<file path="src/rtl/mem_loader_pkg.sv">
// Purpose: shared types and defaults for the boot-time program loader.
// Latency: n/a (definitions only).
// Backpressure: n/a.
// Contents: FSM state encoding, default WORD_COUNT / BASE_ADDR.
package mem_loader_pkg;

  localparam int          DEFAULT_WORD_COUNT = 256;
  localparam logic [31:0] DEFAULT_BASE_ADDR  = 32'h0000_0000;

  // Fixed encodings keep state values stable across builds; CKSUM and
  // ERROR are only reachable when MEM_LOADER_CHECKSUM_EN is defined.
  typedef enum logic [2:0] {
    ST_IDLE  = 3'd0,
    ST_RECV  = 3'd1,
    ST_WRITE = 3'd2,
    ST_DONE  = 3'd3,
    ST_CKSUM = 3'd4,
    ST_ERROR = 3'd5
  } state_t;

endpackage

</file>
<file path="src/rtl/mem_loader_byte_packer.sv">
// Purpose: packs four accepted bytes little-endian into one 32-bit word.
// Latency: word is visible combinationally on the transfer of byte 3.
// Backpressure: none; the caller qualifies take with its own handshake.
// Ports: clk, rst_n (async active-low), clr (sync restart), take (byte
//   transfer), din (byte), word (packed word incl. byte in flight),
//   last (take of byte index 3).
module byte_packer (
  input  logic        clk,
  input  logic        rst_n,
  input  logic        clr,
  input  logic        take,
  input  logic [7:0]  din,
  output logic [31:0] word,
  output logic        last
);

  logic [1:0]  idx;
  logic [31:0] pack_q;

  // Merging the byte in flight lets the checksum compare happen on the
  // same edge that accepts the final byte.
  always_comb begin
    word = pack_q;
    if (take) begin
      word[8*idx +: 8] = din;
    end
  end

  assign last = take && (idx == 2'd3);

  always_ff @(posedge clk or negedge rst_n) begin
    if (!rst_n) begin
      idx    <= 2'd0;
      pack_q <= 32'd0;
    end else if (clr) begin
      idx    <= 2'd0;
      pack_q <= 32'd0;
    end else if (take) begin
      idx    <= idx + 2'd1;
      pack_q <= word;
    end
  end

endmodule

</file>
<file path="src/rtl/mem_loader.sv">
// Purpose: loads a byte stream into memory words, then hands the port to the CPU.
// Latency: write issued the cycle after byte 3 of a word; min 5 cycles/word.
// Backpressure: o_byte_ready high only in RECV/CKSUM; other bytes stay pending.
// Ports: byte stream (i_byte_valid/i_byte/o_byte_ready), CPU side (i_cpu_*,
//   o_cpu_rdata, o_cpu_rst_n), memory side (o_mem_*, i_mem_rdata), status
//   (o_busy, o_done, o_error). Optional MEM_LOADER_CHECKSUM_EN adds a
//   trailing 32-bit checksum word and an ERROR state.
module mem_loader
  import mem_loader_pkg::*;
#(
  parameter int          WORD_COUNT = DEFAULT_WORD_COUNT,
  parameter logic [31:0] BASE_ADDR  = DEFAULT_BASE_ADDR
) (
  input  logic        i_clk,
  input  logic        i_rst_n,
  input  logic        i_start,
  input  logic        i_byte_valid,
  input  logic [7:0]  i_byte,
  output logic        o_byte_ready,
  input  logic [31:0] i_cpu_addr,
  input  logic        i_cpu_we,
  input  logic [31:0] i_cpu_wdata,
  output logic [31:0] o_cpu_rdata,
  output logic [31:0] o_mem_addr,
  output logic        o_mem_we,
  output logic [31:0] o_mem_wdata,
  input  logic [31:0] i_mem_rdata,
  output logic        o_cpu_rst_n,
  output logic        o_busy,
  output logic        o_done,
  output logic        o_error
);

  localparam int            IW       = $clog2(WORD_COUNT) + 1;
  localparam logic [IW-1:0] LAST_IDX = IW'(WORD_COUNT - 1);

  state_t        state, state_nxt;
  logic [IW-1:0] word_idx;
  logic          take, start_go, word_last;
  logic [31:0]   word;
  logic          last_word;

  assign o_byte_ready = (state == ST_RECV) || (state == ST_CKSUM);
  assign take         = i_byte_valid && o_byte_ready;
  assign start_go     = i_start && ((state == ST_IDLE) || (state == ST_DONE) ||
                                    (state == ST_ERROR));
  assign last_word    = (word_idx == LAST_IDX);

  byte_packer u_packer (
    .clk   (i_clk),
    .rst_n (i_rst_n),
    .clr   (start_go),
    .take  (take),
    .din   (i_byte),
    .word  (word),
    .last  (word_last)
  );

`ifdef MEM_LOADER_CHECKSUM_EN
  logic [31:0] acc;

  always_ff @(posedge i_clk or negedge i_rst_n) begin
    if (!i_rst_n)                acc <= 32'd0;
    else if (start_go)           acc <= 32'd0;
    else if (state == ST_WRITE)  acc <= acc + word;
  end

  assign o_error = (state == ST_ERROR);
`else
  assign o_error = 1'b0;
`endif

  always_comb begin
    state_nxt = state;
    case (state)
      ST_IDLE:  if (start_go) state_nxt = ST_RECV;
      ST_RECV:  if (word_last) state_nxt = ST_WRITE;
      ST_WRITE: begin
        if (last_word) begin
`ifdef MEM_LOADER_CHECKSUM_EN
          state_nxt = ST_CKSUM;
`else
          state_nxt = ST_DONE;
`endif
        end else begin
          state_nxt = ST_RECV;
        end
      end
      ST_DONE:  if (start_go) state_nxt = ST_RECV;
`ifdef MEM_LOADER_CHECKSUM_EN
      ST_CKSUM: if (word_last) state_nxt = (word == acc) ? ST_DONE : ST_ERROR;
      ST_ERROR: if (start_go) state_nxt = ST_RECV;
`endif
      default:  state_nxt = ST_IDLE;
    endcase
  end

  always_ff @(posedge i_clk or negedge i_rst_n) begin
    if (!i_rst_n) begin
      state    <= ST_IDLE;
      word_idx <= '0;
    end else begin
      state <= state_nxt;
      if (start_go)
        word_idx <= '0;
      else if ((state == ST_WRITE) && !last_word)
        word_idx <= word_idx + 1'b1;
    end
  end

  // In DONE the memory port is a transparent pass-through for the CPU.
  always_comb begin
    o_mem_addr  = BASE_ADDR + (32'(word_idx) << 2);
    o_mem_we    = 1'b0;
    o_mem_wdata = 32'd0;
    if (state == ST_WRITE) begin
      o_mem_we    = 1'b1;
      o_mem_wdata = word;
    end else if (state == ST_DONE) begin
      o_mem_addr  = i_cpu_addr;
      o_mem_we    = i_cpu_we;
      o_mem_wdata = i_cpu_wdata;
    end
  end

  assign o_cpu_rdata = i_mem_rdata;
  assign o_cpu_rst_n = (state == ST_DONE);
  assign o_done      = (state == ST_DONE);
  assign o_busy      = (state == ST_RECV) || (state == ST_WRITE) ||
                       (state == ST_CKSUM);

endmodule
</file>
<file path="config.mk">
export PLATFORM = ihp-sg13g2
export DESIGN_NAME = mem_loader
export DESIGN_NICKNAME = d
export VERILOG_FILES = /design/src/rtl/mem_loader_pkg.sv /design/src/rtl/mem_loader_byte_packer.sv /design/src/rtl/mem_loader.sv
export SDC_FILE = /design/constraint.sdc
export NUM_CORES = 1
export LEC_CHECK = 0
export BUFFER_PORTS_ARGS = -buffer_cell sg13g2_buf_2
export CORE_ASPECT_RATIO = 1.5
export CORE_MARGIN = 20
export CORE_UTILIZATION = 45
export CTS_CLUSTER_DIAMETER = 100
export CTS_CLUSTER_SIZE = 5
export DETAILED_ROUTE_END_ITERATION = 6
export HOLD_SLACK_MARGIN = 0.12
export PLACE_DENSITY = 0.81
export SETUP_SLACK_MARGIN = 0.3
export SLEW_MARGIN = 0
export SYNTH_ARGS = -nofsm -noshare
export SYNTH_HDL_FRONTEND = slang
export SYNTH_SLANG_ARGS = --single-unit
</file>
<file path="constraint.sdc">
create_clock -name i_clk -period 1.5 [get_ports i_clk]
set_clock_uncertainty 0.05 [all_clocks]
set_input_delay 0.3 -clock i_clk [delete_from_list [all_inputs] [get_ports i_clk]]
set_output_delay 0.3 -clock i_clk [all_outputs]
set_load 0.005 [all_outputs]
</file>
### After elaboration in Yosys (flattened, before gate mapping)

Index checks and enable logic that the tools add are counted.

| operators by class | value |
|---|---|
| $add $sub $neg | 3 |
| multipliers | 0 |
| divide/modulo/power cells | 0 |
| magnitude comparators | 0 |
| eq/ne operators | 9 |
| shift-type cells | 2 |
| multiplexer cells | 18 |
| bitwise gates (word level) | 0 |
| reductions and logical operators | 15 |

Operators by type and width:

| operator | number |
|---|---|
| $mux 32 | 7 |
| $neg 5->34 | 1 |
| $shift 8x34->32 const A | 1 |
| $shiftx 8x34->32 | 1 |
| $bwmux 32 | 1 |
| $mux 9 | 2 |
| $add 9x1->9 const B | 1 |
| $eq 9x8->1 const B | 1 |
| $pmux 3 s3 | 1 |
| $eq 3x2->1 const B | 2 |
| $eq 3x3->1 const B | 2 |
| $mux 2 | 3 |
| $mux 3 | 2 |
| $logic_or 1x1->1 | 5 |
| $logic_and 1x1->1 | 4 |
| $ne 2x1->1 const B | 2 |
| $reduce_bool 2->1 | 2 |
| $eq 3x1->1 const B | 1 |
| $logic_not 3->1 | 1 |
| $add 2x1->2 const B | 1 |
| $eq 2x2->1 const B | 1 |
| $mux 1 | 2 |
| $reduce_and 2->1 | 1 |
| $reduce_or 2->1 | 1 |
| $logic_not 1->1 | 1 |

| storage, ports and cells | value |
|---|---|
| bits in registers | 46 |
| latch bits | 0 |
| RAM bits | 0 |
| bits in read-only memories | 0 |
| input bits | 109 |
| output and inout port bits | 102 |
| logic and storage cells | 51 |
| memories kept | 0 |

### Longest topological paths before layout

Gate-level depths: netlist of the first run.

| logic depth | value |
|---|---|
| word-level depth | 6 |
| gate-level depth with buffers | 6 |
| mapped depth without buffers | 4 |

### Cells and area by module

A second synthesis of the first run with hierarchy kept.

| unflattened totals | value |
|---|---|
| cells, all modules | 355 |
| area total of the unflattened synthesis | 5677.3 µm² |

Modules (own cells, without submodules):

| module | instances | cells an instance | area each (µm²) | sequential area each (µm²) |
|---|---|---|---|---|
| byte_packer | 1 | 134 | 2966.5 | 1665.6 |
| mem_loader | 1 | 221 | 2710.7 | 538.9 |

### Least setup slack after synthesis of the first run

OpenSTA, ideal clock, no wires.

| timing | value |
|---|---|
| path kind | register to output |
| start point | register state[0] |
| end point | output o_mem_addr[18] |
| arrival time | 821 ps |
| data required time | 1150 ps |
| setup slack | 329 ps |
| cell stages (with the launch flop) | 7 |
| buffers on the path | 4 |
| cell sequence | dfrbpq_1 > buf_2 > and2_1 > buf_1 > buf_2 > buf_2 > and2_1 |

| between the ends | value |
|---|---|
| word-level cells in the longest chain between the ends | 3 |
| elaborated cells on any way between the ends | 4 |
| those cells by class | 2 x eq/ne; 2 x mux |

RTL lines:

| what | RTL line | text |
|---|---|---|
| start: declaration | mem_loader.sv:37 | `state_t state, state_nxt;` |
| start signal: assignment | mem_loader.sv:103 | `state <= state_nxt;` |
| $eq 3x2->1 | mem_loader.sv:119 | `end else if (state == ST_DONE) begin` |
| $mux 32 | mem_loader.sv:119 |  |
| $mux 32 (*) | mem_loader.sv:116 | `if (state == ST_WRITE) begin` |
| end: declaration | mem_loader.sv:24 | `output logic [31:0] o_mem_addr,` |

Every way passes the cells marked *; elsewhere a longest branch is shown, timed or not.

### Worst setup path after layout of the first run

| timing | value |
|---|---|
| start point | register state[0] |
| end point | output o_mem_addr[7] |

The elaborated chain is that of the path after synthesis.

==> reports/metrics.cfg, run 1 <==
[clock_network]
cts_inserted_buffers=9
clk_pin_slew_ns=0.05
clk_root_buffer_cell=buf_4
clock-sinks=45
htreeDepth=3
clockBufferDepth=2
hold_buffers=0
cts_tree=done
clk_latency_ns=0.23

[pwr]
power_density_mw_per_mm2=751
leakagePower_nw=315
ir_drop_mv=9.41

[layout]
areaGrowthSynthToFinish_pct=39.3
finalNetCount=662
drive_gt1_share_pct=43.5
finalNonFillerCells=554
antenna_cells=0

[grt]
grtUsageTotal_pct=8.34
grt_pass1_wl_mm=20.9
grt_max_degree=9
grt-ovfl-total=0
grt_antenna_before_repair=0
grt_pass1_vias=2977

[drt]
drt-metal2-wl_mm=7.45
ant_nets=0
first_pass_iters=4
drc=0
wl_per_cell_um=25.8
vias=3062
first_iter_violations=139
metal3WireLength_mm=6.22
wl_mm=14.3
wl_metal4_um=632
via_per_inst=5.53

[floorplanning]
die_h_um=174
coreArea_sq_mm=0.0114
dieArea_sq_mm=0.0225
pin_count=211
dieWidth_um=129
rows=34
taps=0
start_util_pct=47.1

[placement]
dp.cells=509
place_congestion=0.641
portBuffers=145
dpl.hpwl_mm=11.3

[sta]
relSlewSlack_pct=91.1
rsz0062_at_grt=yes
tightestPinTransition_ns=0.222
setup_viol=0
post-route-period-util_pct=90.0
drv_fanout=0
slew_violations=0
finalHoldViolCount=0
max_freq_mhz=741
period_minus_slack_ns=1.35
setup_tns_ns=0

[job]
maxCapViolations=0

[worst_setup_path]
crit_path_start_kind=flip-flop
crit_required_ns=1.15
crit_fanout=6
critical_path_class=reg2out
endpoint_kind=primary output
r2r_cells=9
arrival_ns=1.00

[yosys]
syn_area_sq_mm=0.00538
ys_ff_latch=45
syn_avg_cell_area_sq_um=14.3
yosysWarnings=1
synth_top_area_cell=dfrbpq_1
synthTopCellsByArea=dfrbpq_1, and2_1, mux2_1
syn_nets=486
yosysTopAreaCellShare_pct=41.0
synth.yosys.seq_area_share_pct=41.0
synth_cells=377
synth_cell_types=31

[status]
status=finished, final reports clean

[worst_hold_path]
hold_depth=3
hp-class=in2reg

==> sequential cells by signal, summed over array words and instances (netlist names) <==
register / count
word_idx: 9
u_packer.idx: 2
u_packer.pack_q: 32
state: 2
==> worst paths after layout <==
kind,startpoint,end,slack [ns]
hold reg to reg,u_packer.pack_q[20],u_packer.pack_q[20],0.25
setup reg to reg,state[1],u_packer.pack_q[10],0.21
max in group asynchronous,i_rst_n,u_packer.pack_q[11],0.73
setup / recovery,state[0],o_mem_addr[7],0.15
min in group asynchronous,i_rst_n,u_packer.pack_q[17],0.27
hold / removal,i_byte[0],u_packer.pack_q[0],0.21
==> what timing repair did <==
item                                    4_1_cts  5_1_grt
pin swaps                                    25       24
setup buffers                                18       15
endpoints found under the setup margin      109      105
resized for setup                            54       37
==> synth_stat cells <==
| cell | instances |
|---|---|
| and2_1 | 66 |
| nand2_1 | 59 |
| buf_1 | 47 |
| o21ai_1 | 46 |
| dfrbpq_1 | 45 |
| mux2_1 | 28 |
| inv_1 | 20 |
| nor2_1 | 9 |
| a21o_1 | 8 |
| a21oi_1 | 6 |
| nand3_1 | 5 |
| nand2b_1 | 4 |
| nor3_1 | 4 |
| xnor2_1 | 4 |
| buf_2 | 3 |
| nor4_2 | 3 |
| buf_4 | 2 |
| buf_8 | 2 |
| nand4_1 | 2 |
| nor3_2 | 2 |
| or3_2 | 2 |
| a22oi_1 | 1 |
| and4_1 | 1 |
| mux2_2 | 1 |
| nand3b_1 | 1 |
| nor2_2 | 1 |
| nor2b_2 | 1 |
| nor4_1 | 1 |
| or2_1 | 1 |
| tielo | 1 |
| xor2_1 | 1 |
==> critical path, stage by stage, from the launching register on <==
cell and delay [ns]:
dfrbpq_2 0.22, and2_2 0.17, buf_8 0.12, buf_8 0.07
nand2_2 0.04, o21ai_1 0.04, buf_2 0.11
==> kinds of logic after synthesis <==
family	count (synthesis)	share of synthesized area [%]
AOI/OAI and AO/OA	61	10.9
xor gates and xnor gates	5	1.35
muxes	29	9.81
DFF	45	41.0
buffers and inverters	74	10.3
other	1	0.135
and+or+nand+nor	162	26.6
==> per-layer routing <==
metal / track usage, % / vias to the layer above / share of wire [%]
Metal3: 12.7 / 92 / 43
Metal4: 0.220 / 0 / 4.4
Metal2: 21.2 / 1382 / 52
Metal5: 0 / - / 0
Metal1: - / 1588 / -
==> power by group <==
group	internal (mW)	total, mW	switching [mW]
registers	2.31	2.52	0.214
clock network	0.226	0.490	0.263
logic	1.48	2.62	1.14
==> placed cells by master (no fill, tap or decap) <==
master | netlist | final
a21oi_1 | 6 | 6
and2_1 | 66 | 65
inv_1 | 20 | 22
dfrbpq_2 | 0 | 2
nor3_1 | 4 | 4
nor4_2 | 3 | 3
buf_16 | 0 | 1
nand2b_1 | 4 | 3
nor4_1 | 1 | 1
nand2_1 | 59 | 39
nand3b_1 | 1 | 1
tielo | 1 | 1
xnor2_1 | 4 | 4
inv_2 | 0 | 1
nor3_2 | 2 | 2
xor2_1 | 1 | 1
buf_8 | 2 | 22
and4_1 | 1 | 1
nand2_2 | 0 | 20
or2_2 | 0 | 1
nor2_2 | 1 | 1
a21o_1 | 8 | 8
buf_1 | 47 | 23
dfrbpq_1 | 45 | 43
and2_2 | 0 | 1
nand4_1 | 2 | 2
or3_2 | 2 | 2
nand3_1 | 5 | 5
a22oi_1 | 1 | 1
nor2_1 | 9 | 9
mux2_1 | 28 | 28
buf_4 | 2 | 13
nand2b_2 | 0 | 1
buf_2 | 3 | 169
o21ai_1 | 46 | 46
mux2_2 | 1 | 1
nor2b_2 | 1 | 1
==> final cells by class <==
class | instances | area, sq um
Inverter | 20 | 111
Fill cell | 537 | 3920
Clock inverter | 3 | 16.3
Multi-Input combinational cell | 257 | 2700
Tie cell | 1 | 7.26
Sequential cell | 45 | 2210
Clock buffer | 9 | 131
Timing Repair Buffer | 219 | 2320
==> per-stage QoR <==
step / worst slack [ns] / hold slack, ns / utilization [%] / cell area (sq um) / total power, mW
floorplan: 0.329 / 0.222 / - / 5380 / 3.74
global placement: 0.193 / 0.232 / 57.9 / 6610 / 4.44
detailed placement: 0.140 / 0.238 / 57.9 / 6610 / 4.52
CTS: 0.155 / 0.200 / 62.9 / 7180 / 5.38
global route: 0.0807 / 0.209 / 65.6 / 7490 / 5.93
finish: 0.151 / 0.211 / 65.6 / 7490 / 5.63
No activity file was read; power rests on OpenSTA's default activity.
==> inputs of run 2 (changes only) <==
--- a/config.mk
+++ b/config.mk
@@ -5,6 +5,7 @@
 export SDC_FILE = /design/constraint.sdc
 export NUM_CORES = 1
 export LEC_CHECK = 0
+export ABC_AREA = 1
 export BUFFER_PORTS_ARGS = -buffer_cell sg13g2_buf_2
 export CORE_ASPECT_RATIO = 1.5
 export CORE_MARGIN = 20
@@ -13,9 +14,8 @@
 export CTS_CLUSTER_SIZE = 5
 export DETAILED_ROUTE_END_ITERATION = 6
 export HOLD_SLACK_MARGIN = 0.12
-export PLACE_DENSITY = 0.81
+export PLACE_DENSITY = 0.82
 export SETUP_SLACK_MARGIN = 0.3
-export SLEW_MARGIN = 0
 export SYNTH_ARGS = -nofsm -noshare
 export SYNTH_HDL_FRONTEND = slang
 export SYNTH_SLANG_ARGS = --single-unit
==> run 2 against run 1 <==
Against the previous run:
- the flow now finishes with violations (setup timing)
- non-clock buffer count is 89 higher
- sequential power hardly changed
- total power is 31% higher
- sequential share of layout area down 4.6 points
- combinational power increased by 63%
- final area is 19% higher
- sequential cell count unchanged
- global-route usage up 1.8 points
- first-iteration DRC count is 140% higher
- clock-buffer cell count grew 4
- critical path type is now reg2reg
==> reports/metrics.cfg, run 2 <==
[sta]
slew_violations=0  ; unchanged
relSlewSlack_pct=90.4  ; -0.71 points
setup_viol=46  ; +46
drv_fanout=0  ; unchanged
fin_ws_ns=-0.397  ; -0.548 ns
post-route-period-util_pct=126  ; +37 points
max_freq_mhz=527  ; -29%
rsz0062_at_grt=yes
tightestPinTransition_ns=0.240  ; +0.0179 ns
period_minus_slack_ns=1.90  ; +0.548 ns
finalHoldViolCount=0  ; unchanged
setup_tns_ns=-7.92  ; -7.92 ns

[yosys]
ys_ff_latch=45  ; unchanged
yosysWarnings=1  ; unchanged
ys_top_cells_by_count=nor2_1, nand2_1, buf_1, dfrbpq_1, a21oi_1
syn_area_sq_mm=0.00509  ; -5.5%
synth_cells=401  ; +6.4%
syn_avg_cell_area_sq_um=12.7  ; -11%
syn_nets=510  ; +4.9%
synthTopCellsByArea=dfrbpq_1, nor2_1, a21oi_1
yosysMostFrequentCell=nor2_1
synth.yosys.seq_area_share_pct=43.3  ; +2.4 points
synth_top_area_cell=dfrbpq_1
synth_cell_types=24  ; -23%
synth_ff_type=dfrbpq_1
yosysTopAreaCellShare_pct=43.3  ; +2.4 points

[floorplanning]
dieWidth_um=127  ; -1.9%
taps=0  ; unchanged
die_h_um=170  ; -2.1%
rows=33  ; -2.9%
dieArea_sq_mm=0.0216  ; -4.0%
pin_count=211  ; unchanged
start_util_pct=47.2  ; +0.050 points
coreArea_sq_mm=0.0108  ; -5.6%

[layout]
reg.largest.list=u_packer.pack_q x32, word_idx x9
largest_reg_flops=32  ; unchanged
layout_commonest_cell=buf_2
top_register=u_packer.pack_q
finalNonFillerCells=673  ; +21%
finalNetCount=777  ; +17%
areaGrowthSynthToFinish_pct=74.7
final_cell_mix=buf_2, buf_1, nor2_2
drive_gt1_share_pct=57.1  ; +14 points
utilization_pct=82.4  ; +17 points
antenna_cells=0  ; unchanged

[placement]
portBuffers=145  ; unchanged
place_congestion=0.618  ; -3.6%
dpl.hpwl_mm=11.6  ; +2.2%
dp.cells=540  ; +6.1%

[pwr]
p_int_mw=4.87  ; +22%
power_frac_comb_pct=57.9  ; +11 points
leakagePower_nw=228  ; -27%
power.net_switching_mw=2.52  ; +56%
power_density_mw_per_mm2=832  ; +11%
p_sw_share_pct=34.1  ; +5.3 points
ir_drop_mv=16.2  ; +72%
totalPowerFinal_mw=7.39  ; +31%
pwr-share-seq_pct=34.4  ; -10 points
p_clk_share_pct=7.6  ; -1.1 points

[clock_network]
clk_root_buffer_cell=buf_4
clk_pin_slew_ns=0.06  ; about the same
htreeDepth=3  ; unchanged
clk_latency_ns=0.24  ; about the same
clockBufferDepth=2  ; unchanged
clock-sinks=45  ; unchanged
cts_tree=done
cts_inserted_buffers=9  ; unchanged

[drt]
drc=0  ; unchanged
ant_nets=0  ; unchanged
metal3WireLength_mm=7.00  ; +13%
first_iter_violations=327  ; +140%
wl_per_cell_um=29.6  ; +14%
via_per_inst=5.81  ; +5.2%
wl_metal4_mm=2.32  ; +270%
first_pass_iters=5  ; +1
vias=3913  ; +28%
drt-metal2-wl_mm=10.6  ; +42%
wl_mm=19.9  ; +39%

[grt]
grt_antenna_before_repair=0  ; unchanged
grt_max_degree=9  ; unchanged
grt-ovfl-total=0  ; unchanged
grt_pass1_wl_mm=23.8  ; +14%
grtUsageTotal_pct=10.2  ; +1.8 points
grt_pass1_vias=3398  ; +14%

[worst_setup_path]
worstSetupStartpoint=state[0]
cp_cell_sequence=nor2b_2 -> nand2_2 -> buf_1 -> buf_2 -> buf_2 -> buf_1 -> buf_1 -> buf_1 -> buf_2 -> buf_2 -> buf_1 -> buf_1 -> buf_1 -> buf_1 -> buf_1 -> buf_1 -> buf_1 -> buf_1 -> buf_1 -> nand3_1 -> nand2_1
critPathSlowestCell=dfrbpq_2
crit_required_ns=1.56  ; +0.41 ns
critical_path_class=reg2reg
arrival_ns=1.96  ; +0.96 ns
r2r-start=state[0]
crit_top_cell=buf_1
r2r_cells=21  ; +12
endpoint_kind=flip-flop
crit_fanout=3  ; -3
r2r-end=u_packer.idx[0]
crit_path_start_kind=flip-flop
max_stage_delay_ns=0.20  ; -0.02 ns
ff2ff_setup_slack_ns=-0.40  ; -0.61 ns

[status]
status=finished, violations left
violations=setup timing

[job]
maxCapViolations=0  ; unchanged

[worst_hold_path]
hp-class=in2async

run 2: power by group through the flow:
stage	clock network [mW]	logic [mW]	registers, mW
2_1_floorplan	0	1.17	2.47
5_1_grt	0.608	4.56	2.57
3_3_place_gp	0	1.94	2.48
4_1_cts	0.541	2.82	2.49
6_report	0.565	4.28	2.54
3_5_place_dp	0	2.01	2.50
run 2: layout make-up:
type	instances	area (sq um)
clock buffers	13	160
clock inverters	3	16.3
fillers	357	1890
inverters	40	258
multi-input cells	263	2740
flip-flops and latches	45	2210
tie cells	1	7.26
repair buffers	308	3490
run 2: routing by layer:
metal	part of all wire (%)	GRT usage [%]	vias to the layer above
Metal5	0	0	-
Metal4	12	1.47	0
Metal3	35	12.7	278
Metal2	53	28.8	1821
Metal1	-	-	1814
run 2: stage by stage:
stage	hold WS, ns	area (sq um)	worst slack (ns)
2_1_floorplan	0.221	5110	0.188
3_3_place_gp	0.234	6350	0.0213
3_5_place_dp	0.242	6350	-0.0159
6_report	0.241	8890	-0.397
5_1_grt	0.214	8890	-0.485
4_1_cts	0.214	7600	-0.131
run 2: how the worst max path moves through the flow:
stage | to | slack [ns] | cells after the start
after floorplan | o_mem_wdata[22] | 0.19 | 8
after global placement | o_mem_wdata[17] | 0.02 | 9
after detailed placement | o_mem_wdata[17] | -0.02 | 9
after CTS | o_mem_wdata[5] | -0.13 | 10
after global routing | u_packer.idx[0] | -0.48 | 21
final | u_packer.idx[0] | -0.40 | 21
run 2: worst max-delay path, delay by kind of cell (launching register included):
family | cells | cell delay, ns
buffers and inverters | 17 | 1.22
flip-flops | 1 | 0.20
AND/OR/NAND/NOR | 4 | 0.32
run 2: timing repair:
item	4_1_cts	5_1_grt
setup buffers	85	32
setup endpoints to repair	107	110
pin swaps	21	48
resized for setup	100	171
hold buffers	0	0
run 2: logic make-up (layout without fill, tap and decap cells):
kind of cell / after synthesis / count (layout) / synth area share (%)
and+or+nand+nor: 183 / 183 / 29.0
buffers and inverters: 92 / 364 / 12.6
AOI/OAI and AO/OA: 76 / 76 / 13.6
DFF: 45 / 45 / 43.3
xor gates and xnor gates: 2 / 2 / 0.571
muxes: 2 / 2 / 0.714
other: 1 / 1 / 0.143
==> inputs of run 3 (changes only) <==
--- a/config.mk
+++ b/config.mk
@@ -16,6 +16,7 @@
 export HOLD_SLACK_MARGIN = 0.12
 export PLACE_DENSITY = 0.82
 export SETUP_SLACK_MARGIN = 0.3
+export SKIP_LAST_GASP = 1
 export SYNTH_ARGS = -nofsm -noshare
 export SYNTH_HDL_FRONTEND = slang
 export SYNTH_SLANG_ARGS = --single-unit
==> run 3 against run 2 <==
Against the previous run:
- the flow still finishes with violations (setup timing)
- final area decreased by 7.4%
- worst hold slack worse by 0.0044 ns
- combinational power is 17% lower
- first-iteration DRC count decreased by 3.1%
- sequential cell count unchanged
- register-to-register slack better by 0.02 ns
- via count down 0.43%
- fmax grew 1.2%
- wire length down 6.2%
- largest cell class unchanged
==> reports/metrics.cfg, run 3 (same netlist as run 2, synthesis figures left out) <==
[layout]
drive_gt1_share_pct=50.1  ; -6.9 points
finalNetCount=776  ; -0.13%
largest_reg_flops=32  ; unchanged
postLayoutCellArea_sq_mm=0.00823  ; -7.4%
antenna_cells=0  ; unchanged
areaGrowthSynthToFinish_pct=61.9
layout_commonest_cell=buf_2
reg.largest.list=u_packer.pack_q x32, word_idx x9
top_register=u_packer.pack_q
final_cell_mix=buf_2, buf_1, nor2_2
finalNonFillerCells=672  ; -0.15%
fillerInstances=453  ; +27%

[drt]
wl_per_cell_um=27.8  ; -6.1%
wl_mm=18.7  ; -6.2%
first_iter_violations=317  ; -3.1%
first_pass_iters=6  ; +1
via_per_inst=5.80  ; -0.29%
drc=0  ; unchanged
ant_nets=0  ; unchanged
vias=3896  ; -0.43%
metal3WireLength_mm=6.60  ; -5.7%
dr.max_layer_used=Metal5
wl_metal4_mm=1.88  ; -19%
drt-metal2-wl_mm=10.1  ; -4.1%

[pwr]
power_density_mw_per_mm2=808  ; -2.9%
leakagePower_nw=240  ; +4.9%
ir_drop_mv=12.9  ; -20%

[floorplanning]
dieArea_sq_mm=0.0216  ; unchanged
rows=33  ; unchanged
taps=0  ; unchanged
start_util_pct=47.2  ; unchanged
die_h_um=170  ; unchanged
pin_count=211  ; unchanged
coreArea_sq_mm=0.0108  ; unchanged
dieWidth_um=127  ; unchanged

[clock_network]
clk_latency_ns=0.23  ; about the same
clockBufferDepth=2  ; unchanged
hold_buffers=0  ; unchanged
clock-sinks=45  ; unchanged
cts_inserted_buffers=9  ; unchanged
htreeDepth=3  ; unchanged
cts_tree=done
clk_root_buffer_cell=buf_4
clk_pin_slew_ns=0.05  ; about the same

[grt]
grt_max_degree=9  ; unchanged
grt_pass1_wl_mm=23.9  ; +0.30%
grt_antenna_before_repair=0  ; unchanged
grtUsageTotal_pct=10.2  ; +0.024 points
grt-ovfl-total=0  ; unchanged
grt_pass1_vias=3388  ; -0.29%

[worst_setup_path]
arrival_ns=1.94  ; -0.02 ns
endpoint_kind=flip-flop
crit_fanout=6  ; +3
critical_path_class=reg2reg
crit_path_start_kind=flip-flop
crit_required_ns=1.56  ; about the same
r2r_cells=19  ; -9.5%

[placement]
place_ws_ns=-0.0159  ; unchanged
dp.cells=540  ; unchanged
dpl.hpwl_mm=11.6  ; unchanged
portBuffers=145  ; unchanged
dpl-instance-area_sq_mm=0.00635  ; unchanged
place_congestion=0.618  ; unchanged

[status]
status=finished, violations left
violations=setup timing

[sta]
drv_fanout=0  ; unchanged
rsz0062_at_grt=yes
post-route-period-util_pct=125  ; -1.5 points
fin_ws_ns=-0.374  ; +0.0230 ns
relSlewSlack_pct=90.7  ; +0.31 points
tightestPinTransition_ns=0.232  ; -0.00786 ns
setup_tns_ns=-9.31  ; -1.39 ns
slew_violations=0  ; unchanged
period_minus_slack_ns=1.87  ; -0.0230 ns
max_freq_mhz=534  ; +1.2%
setup_viol=40  ; -13%
finalHoldViolCount=0  ; unchanged

[worst_hold_path]
hp-class=in2async

[job]
maxCapViolations=0  ; unchanged

run 3: layer usage:
layer   up-vias  global-route usage (%)
Metal5        -                       0
Metal4        8                   0.966
Metal3      285                    12.8
Metal2     1795                    29.3
Metal1     1808                       -
run 3: what timing repair did:
| action | in CTS | in global routing |
|---|---|---|
| resized for setup | 96 | 95 |
| setup buffers | 85 | 31 |
| pin swaps | 21 | 36 |
| cloned | 0 | 0 |
| setup endpoints to repair | 107 | 111 |
run 3: final timing paths:
kind                             startpoint             endpoint  slack (ns)
worst max register to register     state[0]  u_packer.pack_q[31]       -0.37
worst min-delay path                i_rst_n   u_packer.pack_q[0]        0.24
worst max-delay path               state[0]  u_packer.pack_q[31]       -0.37
max in group asynchronous           i_rst_n   u_packer.pack_q[6]        0.71
worst min register to register  word_idx[4]          word_idx[4]        0.28
min in group i_clk                  i_start             state[0]        0.24
run 3: area by class of cell:
cell class	count	area (sq um)	area share (%)
tie	1	7.26	0.0882
timing repair buffer	307	2980	36.2
clock buffer	13	160	1.94
sequential	45	2210	26.9
inverter	40	254	3.09
multi-input combinational	263	2600	31.6
clock inverter	3	16.3	0.198
run 3: through the flow:
step	power, mW	hold WS, ns	util (%)
after floorplan	3.64	0.221	-
after global placement	4.42	0.234	58.9
after detailed placement	4.51	0.242	58.9
after CTS	5.84	0.214	70.3
after global routing	6.98	0.220	76.4
final	6.65	0.236	76.4
run 3: report_power, final:
part / internal, mW / switching, mW
Combinational: 1.74 / 1.82
Sequential: 2.34 / 0.186
Clock: 0.257 / 0.299
Total: 4.34 / 2.30
run 3: worst max-delay path, stage by stage (launching register included):
cell	delay (ns)
dfrbpq_2	0.19
nor2b_2	0.12
nand2_2	0.07
buf_1	0.09
nor2_2	0.10
nand2_2	0.16
buf_8	0.12
buf_8	0.08
nor2_2	0.05
a21oi_2	0.05
buf_1	0.08
buf_1	0.07
buf_1	0.07
buf_1	0.07
buf_1	0.06
buf_1	0.06
buf_1	0.07
buf_1	0.06
buf_1	0.06
nor2_1	0.07
